$ cat src/rtl/alu_pkg.sv
// Opcode encodings, controller state type and opcode legality helper shared by the ALU sharing block.
package alu_pkg;

  typedef logic [3:0] opcode_t;

  localparam opcode_t ADD = 4'd1;
  localparam opcode_t SUB = 4'd2;
  localparam opcode_t SLL = 4'd3;
  localparam opcode_t SRL = 4'd4;
  localparam opcode_t SRA = 4'd5;
  localparam opcode_t SLU = 4'd6;
  localparam opcode_t SLT = 4'd7;
  localparam opcode_t OR  = 4'd8;
  localparam opcode_t AND = 4'd9;
  localparam opcode_t XOR = 4'd10;
  localparam opcode_t SIU = 4'd11;
  localparam opcode_t AIU = 4'd12;

  typedef enum logic [1:0] {IDLE, EXEC, RESP} state_t;

  function automatic logic is_legal_op(input opcode_t op);
    return (op >= ADD) && (op <= AIU);
  endfunction

endpackage

$ cat src/rtl/alu.sv
// Combinational 32-bit ALU; flags are {V,Z,N,C}. Shifts use the full B operand,
// SIU/AIU place B at bit WORDSIZE-IMMSIZE.
module alu
  import alu_pkg::*;
#(
  parameter int WORDSIZE = 32,
  parameter int OPSIZE   = 4,
  parameter int IMMSIZE  = 20
) (
  input  logic [OPSIZE-1:0]   op,
  input  logic [WORDSIZE-1:0] a,
  input  logic [WORDSIZE-1:0] b,
  output logic [WORDSIZE-1:0] r,
  output logic [3:0]          flags
);

  localparam int SH = WORDSIZE - IMMSIZE;

  logic signed [WORDSIZE-1:0] sa;
  logic signed [WORDSIZE-1:0] sb;
  logic [WORDSIZE:0]          sum;
  logic [WORDSIZE:0]          dif;
  logic                       c;
  logic                       v;

  assign sa  = a;
  assign sb  = b;
  assign sum = {1'b0, a} + {1'b0, b};
  assign dif = {1'b0, a} - {1'b0, b};

  always_comb begin
    r = '0;
    c = 1'b0;
    v = 1'b0;
    case (op)
      ADD: begin
        r = sum[WORDSIZE-1:0];
        c = sum[WORDSIZE];
        v = (a[WORDSIZE-1] == b[WORDSIZE-1]) && (r[WORDSIZE-1] != a[WORDSIZE-1]);
      end
      SUB: begin
        r = dif[WORDSIZE-1:0];
        c = dif[WORDSIZE];
      end
      SLL:     r = a << b;
      SRL:     r = a >> b;
      SRA:     r = sa >>> b;
      SLU:     r = {{(WORDSIZE-1){1'b0}}, a < b};
      SLT:     r = {{(WORDSIZE-1){1'b0}}, sa < sb};
      OR:      r = a | b;
      AND:     r = a & b;
      XOR:     r = a ^ b;
      SIU:     r = b << SH;
      AIU:     r = a + (b << SH);
      default: r = '0;
    endcase
  end

  assign flags = {v, (r == '0), r[WORDSIZE-1], c};

endmodule

$ cat src/rtl/rr_arb2.sv
// Two-way round-robin arbiter; ptr names the last granted requester (reset favours req0).
module rr_arb2 (
  input  logic       clk,
  input  logic       rst,
  input  logic [1:0] valid,
  input  logic       advance,
  output logic [1:0] grant
);

  logic ptr;

  assign grant = (valid == 2'b11) ? (ptr ? 2'b01 : 2'b10) : valid;

  always_ff @(posedge clk) begin
    if (rst) begin
      ptr <= 1'b1;
    end else if (advance && (grant != 2'b00)) begin
      ptr <= grant[1];
    end
  end

endmodule

$ cat src/rtl/alu_share_ctrl.sv
// Shares one ALU between two requesters: IDLE grants, EXEC evaluates, RESP holds the result.
// Define ALU_FLAGS_EN to add the registered {V,Z,N,C} rsp_flags output.
module alu_share_ctrl
  import alu_pkg::*;
#(
  parameter int WORDSIZE = 32,
  parameter int OPSIZE   = 4,
  parameter int IMMSIZE  = 20
) (
  input  logic                clk,
  input  logic                rst,
  input  logic                req0_valid,
  output logic                req0_ready,
  input  logic [OPSIZE-1:0]   req0_op,
  input  logic [WORDSIZE-1:0] req0_a,
  input  logic [WORDSIZE-1:0] req0_b,
  input  logic                req1_valid,
  output logic                req1_ready,
  input  logic [OPSIZE-1:0]   req1_op,
  input  logic [WORDSIZE-1:0] req1_a,
  input  logic [WORDSIZE-1:0] req1_b,
  output logic                rsp_valid,
  input  logic                rsp_ready,
  output logic                rsp_id,
  output logic [WORDSIZE-1:0] rsp_r,
  output logic                rsp_illegal
`ifdef ALU_FLAGS_EN
  ,
  output logic [3:0]          rsp_flags
`endif
);

  state_t              state;
  state_t              state_d;
  logic                idle;
  logic                accept;
  logic [1:0]          req_vld;
  logic [1:0]          grant;
  logic [OPSIZE-1:0]   op_p0;
  logic [WORDSIZE-1:0] a_p0;
  logic [WORDSIZE-1:0] b_p0;
  logic                id_p0;
  logic                legal_p0;
  logic [WORDSIZE-1:0] alu_r;
`ifdef ALU_FLAGS_EN
  logic [3:0]          alu_flags;
  logic                addsub_p0;
`else
  logic [3:0]          alu_flags_unused;
`endif

  assign idle    = (state == IDLE);
  assign req_vld = {req1_valid, req0_valid} & {2{idle & ~rst}};

  rr_arb2 u_arb (
    .clk     (clk),
    .rst     (rst),
    .valid   (req_vld),
    .advance (idle),
    .grant   (grant)
  );

  assign accept     = |grant;
  assign req0_ready = grant[0];
  assign req1_ready = grant[1];

  always_comb begin
    state_d = state;
    case (state)
      IDLE:    if (accept) state_d = EXEC;
      EXEC:    state_d = RESP;
      RESP:    if (rsp_ready) state_d = IDLE;
      default: state_d = IDLE;
    endcase
  end

  always_ff @(posedge clk) begin
    if (rst) begin
      state <= IDLE;
    end else begin
      state <= state_d;
    end
  end

  // p0: operands of the granted request
  always_ff @(posedge clk) begin
    if (accept) begin
      id_p0 <= grant[1];
      op_p0 <= grant[1] ? req1_op : req0_op;
      a_p0  <= grant[1] ? req1_a  : req0_a;
      b_p0  <= grant[1] ? req1_b  : req0_b;
    end
  end

  assign legal_p0 = is_legal_op(op_p0);

  alu #(
    .WORDSIZE (WORDSIZE),
    .OPSIZE   (OPSIZE),
    .IMMSIZE  (IMMSIZE)
  ) u_alu (
    .op    (op_p0),
    .a     (a_p0),
    .b     (b_p0),
    .r     (alu_r),
`ifdef ALU_FLAGS_EN
    .flags (alu_flags)
`else
    .flags (alu_flags_unused)
`endif
  );

  // p1: response registers, held until the consumer takes them
  always_ff @(posedge clk) begin
    if (rst) begin
      rsp_valid   <= 1'b0;
      rsp_id      <= 1'b0;
      rsp_r       <= '0;
      rsp_illegal <= 1'b0;
    end else begin
      case (state)
        EXEC: begin
          rsp_valid   <= 1'b1;
          rsp_id      <= id_p0;
          rsp_r       <= legal_p0 ? alu_r : '0;
          rsp_illegal <= ~legal_p0;
        end
        RESP: if (rsp_ready) rsp_valid <= 1'b0;
        default: ;
      endcase
    end
  end

`ifdef ALU_FLAGS_EN
  assign addsub_p0 = (op_p0 == ADD) || (op_p0 == SUB);

  // Carry is only defined for ADD/SUB; everything else reports C=0.
  always_ff @(posedge clk) begin
    if (rst) begin
      rsp_flags <= 4'b0000;
    end else if (state == EXEC) begin
      rsp_flags <= {alu_flags[3:1], alu_flags[0] & addsub_p0};
    end
  end
`endif

endmodule
$ cat config.mk
export PLATFORM = ihp-sg13g2
export DESIGN_NAME = alu_share_ctrl
export DESIGN_NICKNAME = d
export VERILOG_FILES = /design/src/rtl/alu_pkg.sv /design/src/rtl/alu.sv /design/src/rtl/rr_arb2.sv /design/src/rtl/alu_share_ctrl.sv
export SDC_FILE = /design/constraint.sdc
export NUM_CORES = 1
export LEC_CHECK = 0
export BUFFER_PORTS_ARGS = -buffer_cell sg13g2_buf_4
export CAP_MARGIN = 15
export CELL_PAD_IN_SITES_DETAIL_PLACEMENT = 2
export CELL_PAD_IN_SITES_GLOBAL_PLACEMENT = 2
export CORE_MARGIN = 22
export CORE_UTILIZATION = 37
export DETAILED_ROUTE_END_ITERATION = 10
export GPL_ROUTABILITY_DRIVEN = 0
export GPL_TIMING_DRIVEN = 0
export PLACE_DENSITY_LB_ADDON = 0.1
export SYNTH_ARGS = -nofsm -noshare
export SYNTH_HDL_FRONTEND = slang
export SYNTH_SLANG_ARGS = --single-unit
$ cat constraint.sdc
create_clock -name clk -period 2.65 [get_ports clk]
set_input_delay 0.53 -clock clk [delete_from_list [all_inputs] [get_ports clk]]
set_output_delay 0.53 -clock clk [all_outputs]
set_load 0.005 [all_outputs]
==> results.json, run 1 <==
{
  "rsz0062_at_grt": "true",
  "fin_crit_ps": 2970,
  "startpoint_type": "register",
  "fin_crit_sh_pct": 112,
  "critPathKind": "register to register",
  "syn_area_um2": 26100,
  "clock_latency_ps": 320,
  "cts_tree": "built",
  "synthFlopType": "dfrbpq_1",
  "coreArea_um2": 70200,
  "cpMostUsedCell": "a221oi_1",
  "synth_xor_area_share_pct": 5.56,
  "clock_skew_ps": 13.4,
  "synth-compound-area-share_pct": 31.2,
  "die_h_um": 310,
  "reg2reg_slack_ps": -320,
  "track_usage_pct": 18.2,
  "p_sw_w": 0.00582,
  "design_area_um2": 34300,
  "yosysMostFrequentCell": "o21ai_1",
  "syn-instance-count": 2284,
  "drive_gt1_share_pct": 17.5,
  "status": "complete, but fails checks",
  "power_w": 0.0121,
  "grt_max_degree": 17,
  "cap_violations": 0,
  "start_util_pct": 37.2,
  "via_count": 21572,
  "clockRootBuffer": "buf_8",
  "wl_per_cell_um": 49.3,
  "route.detailed.drc": 0,
  "yosysUniqueCellTypes": 41,
  "die-area_um2": 95900,
  "synth_top_area_share_pct": 20.1,
  "gr-total-overflow": 0,
  "num_antenna_cells": 0,
  "switching_share_pct": 48.0,
  "grt_first_pass_wirelength_um": 190000,
  "worstMarginPinSlew_ps": 669,
  "drtIter0Drc": 2334,
  "internal_power_w": 0.00631,
  "nets": 3026,
  "cts_sinks": 107,
  "violations": "max-fanout violations, negative setup slack",
  "drv_fanout": 1,
  "critPathMaxStageDelay_ps": 240,
  "leakage_nw": 2380,
  "syn_to_final_growth_pct": 31.2,
  "cp_cell_sequence": "buf_8 > buf_16 > xnor2_1 > a21oi_2 > nand3_1 > a221oi_1 > or2_2 > nand4_1 > nand3_1 > buf_1 > a221oi_1 > buf_4 > o21ai_1 > nand4_1 > buf_2 > a221oi_1 > buf_4 > buf_1 > o21ai_1 > and3_1 > nor3_2 > nor3_2",
  "seqPwrFrac_pct": 22.3,
  "p_clk_share_pct": 12.4,
  "comb_power_share_pct": 65.3,
  "antenna_found_initial": 0,
  "synth_comb_area_leader": "compound AO/OA/AOI/OAI gates",
  "cp-end-kind": "register",
  "fp-row-count": 70,
  "synth_common_cells": "347 x o21ai_1, 274 x nor2_1, 254 x nand2_1",
  "synth_seq_cells": 107,
  "crit_required_ps": 2850,
  "synth_top_cell_by_area": "dfrbpq_1",
  "post_drt_via_cell_ratio": 7.47,
  "ir_drop_uv": 11500,
  "cts_inserted_buffers": 17,
  "hold_viol_final": 0,
  "syn_avg_cell_area_um2": 11.4,
  "yosysSeqAreaShare_pct": 20.1,
  "ys_warn_count": 1,
  "hp-class": "register to register",
  "postPlaceCellArea_um2": 30800,
  "die_w_um": 310,
  "dp_hpwl_um": 113000,
  "io_buffers": 176,
  "setup_viol_count_final": 17,
  "final_max_slew_viol_count": 0,
  "crit_arrival_ps": 3170,
  "ant_nets": 0,
  "synth_area_leaders": "dfrbpq_1 20%, o21ai_1 12%, nor2_1 7.6%",
  "timing.final.ws_setup_ps": -319,
  "cp_max_fo": 8,
  "fmax_ghz": 0.337,
  "synthMuxAreaShare_pct": 5.03,
  "ios": 178,
  "powerDensity_nw_per_um2": 354,
  "synthSimpleGateAreaFrac_pct": 26.4,
  "taps": 0,
  "drt_wl_total_um": 142000,
  "max-slew-margin-rel_pct": 73.3,
  "htree_levels": 4,
  "grt_pass1_vias": 20697,
  "slowest_stage": "a221oi_1",
  "clk_pin_slew_ps": 40,
  "drtPass1Iterations": 5,
  "clock_path_buffers": 2
}
==> registers in the layout, indices dropped and copies added (netlist names) <==
name,cells
a_p0,32
b_p0,32
id_p0,1
op_p0,4
rsp_id,1
rsp_illegal,1
rsp_r,32
rsp_valid,1
state,2
u_arb.ptr,1
==> layout by cell type (no fill, tap or decap), types with 42 or more instances in the layout <==
cell type and instances:
nand3_1 59, dfrbpq_1 94, inv_1 81, xnor2_1 68, nor2_1 260, mux2_1 63, buf_8 51, nand2_1 242
a22oi_1 121, buf_2 60, buf_4 228, a21o_1 42, a221oi_1 81, a21oi_1 182, nor3_1 48, tiehi 107
buf_1 400, o21ai_1 347
==> path summary, 6_finish.rpt <==
| path | startpoint | to | cells after the start |
|---|---|---|---|
| worst min-delay path | rsp_id$_SDFFE_PP0P_ | rsp_id$_SDFFE_PP0P_ | 2 |
| worst min register to register | rsp_id$_SDFFE_PP0P_ | rsp_id$_SDFFE_PP0P_ | 2 |
| worst max register to register | a_p0[9]$_DFFE_PP_ | rsp_r[26]$_SDFFE_PP0P_ | 22 |
| worst max-delay path | a_p0[9]$_DFFE_PP_ | rsp_r[26]$_SDFFE_PP0P_ | 22 |
==> power groups by stage <==
| stage | clock network [W] | logic (W) | registers [W] |
|---|---|---|---|
| 4_1_cts | 0.00151 | 0.00709 | 0.00267 |
| 3_5_place_dp | 0 | 0.00663 | 0.00268 |
| 6_report | 0.00150 | 0.00792 | 0.00271 |
| 3_3_place_gp | 0 | 0.00605 | 0.00267 |
| 2_1_floorplan | 0 | 0.00405 | 0.00265 |
| 5_1_grt | 0.00159 | 0.00824 | 0.00272 |
==> worst max-delay path, delay by kind of cell, from the launching register on <==
kind                   cells  cell delay [ps]
AO/OA/AOI/OAI              6              740
AND/OR/NAND/NOR            8             1030
buffers and inverters      7              750
XOR/XNOR                   1              130
flip-flops                 1              190
==> cell type report <==
class                   count  area, um^2
fillers                  4906       36000
multi-input cells        1809       18400
repair buffers            492        5920
flip-flops and latches    107        5270
plain buffers             259        2610
tie cells                 107         777
clock buffers              17         749
inverters                  92         552
clock inverters             5        27.2
==> cells by family after synthesis <==
logic type      after synthesis
buf+inv                     367
xor+xnor                    100
other cells                   1
flops                       107
mux                          68
compound gates              805
simple gates                836
==> through the flow <==
step / hold slack, ps / setup WS (ps) / utilization, % / std cells / setup TNS (ps)
6_report: 305 / -319 / 48.8 / 2888 / -2660
5_1_grt: 323 / -439 / 48.8 / 2888 / -4560
4_1_cts: 308 / -88.8 / 47.2 / 2857 / -518
3_5_place_dp: 299 / -1090 / 43.9 / 2756 / -20910
3_3_place_gp: 283 / -813 / 41.9 / 2566 / -9930
2_1_floorplan: 272 / 305 / - / 2390 / 0
==> metal layers <==
metal	vias up	wire (um)	GRT usage, %
Metal5	-	2780	0.878
Metal1	9203	-	-
Metal2	10498	60100	40.1
Metal4	181	16500	3.46
Metal3	1690	63000	29.7
==> timing repair <==
item | CTS | global route
pin swaps | 89 | 128
hold buffers | 0 | 0
setup buffers | 87 | 56
resized for setup | 185 | 169
setup endpoints to repair | 32 | 29
Note: power is estimated with default switching activity, not from simulation.
==> run 2: changes to the inputs <==
CORE_MARGIN = 20   (was 22)
==> run 2 against run 1 <==
  * Utilization grew 0.22 points
  * Critical path type unchanged
  * Non-clock buffer count is 33 lower
  * Register-to-register slack got worse by 120 ps
  * The flow still finishes with violations (max-fanout violations, negative setup slack)
  * Via count down 0.57%
  * Clock power about the same
  * Final cell count shrank 1.1%
  * Critical endpoint is now rsp_r[27]$_SDFFE_PP0P_
  * Critical path depth decreased by 3
==> results.json, run 2 (synthesis gave the netlist of run 1 again) <==
{
  "num_antenna_cells": 0,
  "crit_required_ps": 2860,
  "mostFrequentLayoutCells": "372 x buf_1, 347 x o21ai_1, 260 x nor2_1",
  "syn_to_final_growth_pct": 29.9,
  "drive_gt1_share_pct": 17.1,
  "hold_viol_final": 0,
  "route.detailed.drc": 0,
  "p_sw_w": 0.00577,
  "taps": 0,
  "ant_nets": 0,
  "powerDensity_nw_per_um2": 355,
  "holdWs_ps": 307,
  "slowest_stage": "nand4_1",
  "setup_viol_count_final": 21,
  "ios": 178,
  "comb_power_share_pct": 65.0,
  "cp_max_fo": 7,
  "cap_violations": 0,
  "via_count": 21450,
  "drtIter0Drc": 2080,
  "drv_fanout": 1,
  "drtPass1Iterations": 5,
  "p_clk_share_pct": 12.3,
  "metal4WireLength_um": 16500,
  "cp_cell_sequence": "buf_16 > buf_2 > a22oi_1 > o21ai_1 > a22oi_1 > o21ai_1 > or2_2 > a22oi_1 > nor2_2 > a221oi_1 > buf_4 > o21ai_1 > nand4_1 > a221oi_1 > buf_4 > nor2_2 > mux2_1 > a221oi_1 > nor2_1",
  "route.top_layer_used": "Metal5",
  "antenna_found_initial": 0,
  "seqPwrFrac_pct": 22.7,
  "fillers": 4785,
  "violations": "max-fanout violations, negative setup slack",
  "crit_arrival_ps": 3300,
  "clk_pin_slew_ps": 30,
  "clock_path_buffers": 2,
  "die_w_um": 306,
  "timing.final.ws_setup_ps": -443,
  "fp-row-count": 69,
  "gr-total-overflow": 0,
  "ctsHoldBuffers": 0,
  "cp-end-kind": "register",
  "cts_inserted_buffers": 17,
  "crit_start": "b_p0[11]$_DFFE_PP_",
  "leakage_nw": 2350,
  "critPathMaxStageDelay_ps": 290,
  "ir_drop_uv": 10800,
  "die_h_um": 306,
  "track_usage_pct": 18.8,
  "cts_tree": "built",
  "metal2Wirelength_um": 58000,
  "grt_first_pass_wirelength_um": 189000,
  "internal_power_w": 0.00626,
  "seqCellArea_um2": 5260,
  "tns_ps": -3740,
  "io_buffers": 176,
  "startpoint_type": "register",
  "cts_sinks": 107,
  "r2r_end": "rsp_r[27]$_SDFFE_PP0P_",
  "htree_levels": 4,
  "post_drt_via_cell_ratio": 7.51,
  "reg_top3": "a_p0: 32 flops, b_p0: 32 flops, rsp_r: 32 flops",
  "fmax_ghz": 0.323,
  "dp_hpwl_um": 113000,
  "clockRootBuffer": "buf_8",
  "multi_input_area_um2": 18300,
  "reg2regPathDepth": 19,
  "fin_crit_sh_pct": 117,
  "wl_metal3_um": 63500,
  "clock_latency_ps": 340,
  "nets": 2993,
  "timing.rr.start": "b_p0[11]$_DFFE_PP_",
  "drt_wl_total_um": 141000,
  "clock_skew_ps": 26.3,
  "coreArea_um2": 69200,
  "max-slew-margin-rel_pct": 76.6,
  "die-area_um2": 93500,
  "grt_pass1_vias": 20752,
  "crit_end": "rsp_r[27]$_SDFFE_PP0P_",
  "critPathKind": "register to register",
  "status": "complete, but fails checks",
  "fin_crit_ps": 3090,
  "hp-class": "register to register",
  "rsz0062_at_grt": "true",
  "worstMarginPinSlew_ps": 587,
  "wl_per_cell_um": 49.5,
  "grt_max_degree": 17,
  "reg2reg_slack_ps": -440,
  "switching_share_pct": 47.9,
  "start_util_pct": 37.7,
  "layout_commonest_cell": "buf_1",
  "final_max_slew_viol_count": 0
}
## run 2: worst min-delay path by stage
stage | from | endpoint | slack, ps | depth (start not counted)
after floorplan | id_p0$_DFFE_PP_ | rsp_id$_SDFFE_PP0P_ | 270 | 2
after global placement | rsp_id$_SDFFE_PP0P_ | rsp_id$_SDFFE_PP0P_ | 290 | 2
after detailed placement | id_p0$_DFFE_PP_ | rsp_id$_SDFFE_PP0P_ | 300 | 2
after CTS | rsp_id$_SDFFE_PP0P_ | rsp_id$_SDFFE_PP0P_ | 310 | 2
after global routing | rsp_ready | rsp_valid$_SDFFE_PP0P_ | 300 | 2
final | rsp_id$_SDFFE_PP0P_ | rsp_id$_SDFFE_PP0P_ | 310 | 2
## run 2: routing by layer
layer   GRT usage, %  up-vias
Metal5         0.757        -
Metal4          3.41      159
Metal3          31.7     1685
Metal2          40.4    10463
Metal1             -     9143
## run 2: worst max-delay path: cells and delay by family, from the launching register on
family,cells,cell delay (ps)
AOI/OAI and AO/OA,9,1470
and+or+nand+nor,5,670
buffers and inverters,4,530
DFF,1,210
muxes,1,130
## run 2: power by group through the flow
| stage | clock network [W] | logic, W | registers, W |
|---|---|---|---|
| floorplan | 0 | 0.00405 | 0.00265 |
| detailed placement | 0 | 0.00667 | 0.00267 |
| CTS | 0.00148 | 0.00707 | 0.00267 |
| global route | 0.00157 | 0.00814 | 0.00274 |
| finish | 0.00148 | 0.00783 | 0.00273 |
| global placement | 0 | 0.00608 | 0.00267 |
## run 2: final cells by class
class	instances	share of cell area, %
clock buffer	17	2.21
buffer	252	7.55
tie	107	2.29
multi-input combinational	1809	53.9
clock inverter	5	0.0802
inverter	92	1.61
sequential	107	15.5
timing repair buffer	466	16.9
## run 2: repair_timing
item                                    CTS  global route
pin swaps                                79            88
setup buffers                            57            50
resized for setup                       218           124
endpoints found under the hold margin     0             0
endpoints found under the setup margin   32            29
## run 2: stage by stage
| step | setup WS, ps | instance area, um^2 | util [%] | power, W | instances |
|---|---|---|---|---|---|
| final | -443 | 33900 | 49.0 | 0.0120 | 2855 |
| after global routing | -477 | 33900 | 49.0 | 0.0125 | 2855 |
| after CTS | -81.4 | 33100 | 47.8 | 0.0112 | 2826 |
| after detailed placement | -997 | 30800 | 44.5 | 0.00935 | 2757 |
| after global placement | -609 | 29400 | 42.5 | 0.00874 | 2566 |
| after floorplan | 305 | 26900 | - | 0.00670 | 2390 |
==> run 3: changes to the inputs <==
CELL_PAD_IN_SITES_DETAIL_PLACEMENT = not set   (was 2)
CELL_PAD_IN_SITES_GLOBAL_PLACEMENT = not set   (was 2)
CORE_MARGIN = not set   (was 20)
CORE_UTILIZATION = 60   (was 37)
PLACE_DENSITY = 0.81   (was not set)
PLACE_DENSITY_LB_ADDON = not set   (was 0.1)
==> run 3 against run 2 <==
  * Combinational power shrank 5.1%
  * Critical path type unchanged
  * Largest cell class unchanged
  * Maximum frequency grew 3.6%
  * Die area shrank 36%
  * The flow still finishes with violations (max-fanout violations, negative setup slack)
==> results.json, run 3 (synthesis gave the netlist of run 1 again) <==
{
  "status": "complete, but fails checks",
  "violations": "max-fanout violations, negative setup slack",
  "postPlaceCellArea_um2": 30800,
  "clock_path_buffers": 2,
  "ir_drop_uv": 13000,
  "htree_levels": 4,
  "drt_wl_total_um": 112000,
  "final_max_slew_viol_count": 0,
  "cap_violations": 0,
  "postLayoutCoreUtil_pct": 79.7,
  "critPathKind": "register to register",
  "syn_to_final_growth_pct": 29.7,
  "hold_viol_final": 0,
  "clock_latency_ps": 310,
  "mostFrequentLayoutCells": "441 x buf_1, 347 x o21ai_1, 259 x nor2_1",
  "internal_power_w": 0.00627,
  "reg2reg_slack_ps": -330,
  "io_buffers": 176,
  "num_antenna_cells": 0,
  "coreArea_um2": 42500,
  "die_w_um": 244,
  "layout_commonest_cell": "buf_1",
  "clock_skew_ps": 11.3,
  "die_h_um": 244,
  "taps": 0,
  "seqPwrFrac_pct": 23.2,
  "hp-class": "register to register",
  "p_sw_w": 0.00533,
  "startpoint_type": "register",
  "powerDensity_nw_per_um2": 342,
  "timing.final.ws_setup_ps": -334,
  "grt_first_pass_wirelength_um": 153000,
  "dp_hpwl_um": 89000,
  "drive_gt1_share_pct": 16.1,
  "timing.rr.start": "b_p0[11]$_DFFE_PP_",
  "route.top_layer_used": "Metal5",
  "cts_sinks": 107,
  "setup_viol_count_final": 17,
  "max-slew-margin-rel_pct": 77.6,
  "critPathMaxStageDelay_ps": 200,
  "route.detailed.drc": 0,
  "p_clk_share_pct": 12.7,
  "start_util_pct": 61.4,
  "design_area_um2": 33900,
  "reg_top3": "a_p0: 32 flops, b_p0: 32 flops, rsp_r: 32 flops",
  "cp-end-kind": "register",
  "metal4WireLength_um": 22200,
  "clk_pin_slew_ps": 30,
  "gr-total-overflow": 0,
  "worstMarginPinSlew_ps": 563,
  "antenna_found_initial": 0,
  "drv_fanout": 1,
  "worstHoldPathCells": 2,
  "ant_nets": 0,
  "holdPathEnd": "rsp_illegal$_SDFFE_PP0P_",
  "grt_pass1_vias": 19728,
  "metal2Wirelength_um": 37300,
  "drtIter0Drc": 3814,
  "wl_per_cell_um": 38.7,
  "fmax_ghz": 0.335,
  "r2r_end": "rsp_r[24]$_SDFFE_PP0P_",
  "track_usage_pct": 23.6,
  "post_drt_via_cell_ratio": 7.61,
  "hold_start": "rsp_illegal$_SDFFE_PP0P_",
  "ios": 178,
  "fillers": 1958,
  "die-area_um2": 59400,
  "slowest_stage": "dfrbpq_2",
  "drtPass1Iterations": 9,
  "cpMostUsedCell": "buf_1",
  "crit_required_ps": 2840,
  "cts_inserted_buffers": 17,
  "nets": 3041,
  "reg2regPathDepth": 21,
  "comb_power_share_pct": 64.0,
  "fin_crit_ps": 2980,
  "rsz0062_at_grt": "true",
  "switching_share_pct": 46.0,
  "clockRootBuffer": "buf_8",
  "fin_crit_sh_pct": 113,
  "fp-row-count": 54,
  "wl_metal3_um": 46000,
  "grt_max_degree": 17,
  "cts_tree": "built",
  "via_count": 22091,
  "leakage_nw": 773,
  "cp_cell_sequence": "buf_8 > xor2_1 > and3_2 > buf_1 > nand3_1 > a221oi_1 > or2_2 > a22oi_1 > nor2_2 > a221oi_1 > buf_4 > buf_1 > o21ai_1 > nand4_1 > buf_1 > buf_2 > a21o_2 > buf_1 > xnor2_1 > o21ai_1 > nor2b_1",
  "cp_max_fo": 5,
  "crit_arrival_ps": 3180
}
[run 3: layer usage]
metal	GRT usage, %	up-vias
Metal2	47.4	9508
Metal3	37.2	2775
Metal5	3.50	-
Metal1	-	9220
Metal4	7.57	588
[run 3: how the worst max path moves through the flow]
stage | startpoint | endpoint | slack [ps] | depth (start not counted)
6_report | b_p0[11]$_DFFE_PP_ | rsp_r[24]$_SDFFE_PP0P_ | -330 | 21
5_1_grt | b_p0[11]$_DFFE_PP_ | rsp_r[31]$_SDFFE_PP0P_ | -400 | 21
4_1_cts | b_p0[0]$_DFFE_PP_ | rsp_r[31]$_SDFFE_PP0P_ | 0.8 | 19
3_5_place_dp | b_p0[16]$_DFFE_PP_ | rsp_r[21]$_SDFFE_PP0P_ | -580 | 18
3_3_place_gp | b_p0[16]$_DFFE_PP_ | rsp_r[19]$_SDFFE_PP0P_ | -280 | 16
2_1_floorplan | a_p0[8]$_DFFE_PP_ | rsp_r[28]$_SDFFE_PP0P_ | 300 | 20
[run 3: power groups by stage]
stage / Combinational [W] / Sequential (W) / Clock [W]
after global routing: 0.00766 / 0.00271 / 0.00153
after CTS: 0.00658 / 0.00267 / 0.00147
after floorplan: 0.00405 / 0.00265 / 0
after global placement: 0.00570 / 0.00266 / 0
final: 0.00743 / 0.00270 / 0.00148
after detailed placement: 0.00617 / 0.00267 / 0
[run 3: worst max-delay path, delay by kind of cell (launching register included)]
kind	cells	cell delay (ps)
XOR/XNOR	2	230
AO/OA/AOI/OAI	6	890
flip-flops	1	200
buffers and inverters	7	660
AND/OR/NAND/NOR	6	880
[run 3: final cells by class]
class                           count  area [um^2]  area share [%]
Tie cell                          107          777            2.29
Clock inverter                      5         27.2          0.0803
Timing Repair Buffer              511         5750            17.0
Buffer                            255         2430            7.17
Clock buffer                       17          749            2.21
Inverter                           92          562            1.66
Multi-Input combinational cell   1809        18300            54.1
Sequential cell                   107         5260            15.5
[run 3: metrics by stage]
stage	instances	hold WS (ps)	setup slack [ps]	power, W	setup TNS, ps
final	2903	319	-334	0.0116	-2920
after global routing	2903	327	-402	0.0119	-3810
after CTS	2872	313	0.804	0.0107	0
after detailed placement	2757	303	-581	0.00885	-11950
after global placement	2566	295	-285	0.00837	-3260
after floorplan	2390	272	305	0.00670	0
[run 3: timing repair]
action	4_1_cts	5_1_grt
endpoints found under the setup margin	32	31
pin swaps	57	95
resized for setup	134	169
setup buffers	103	60
hold buffers	0	0
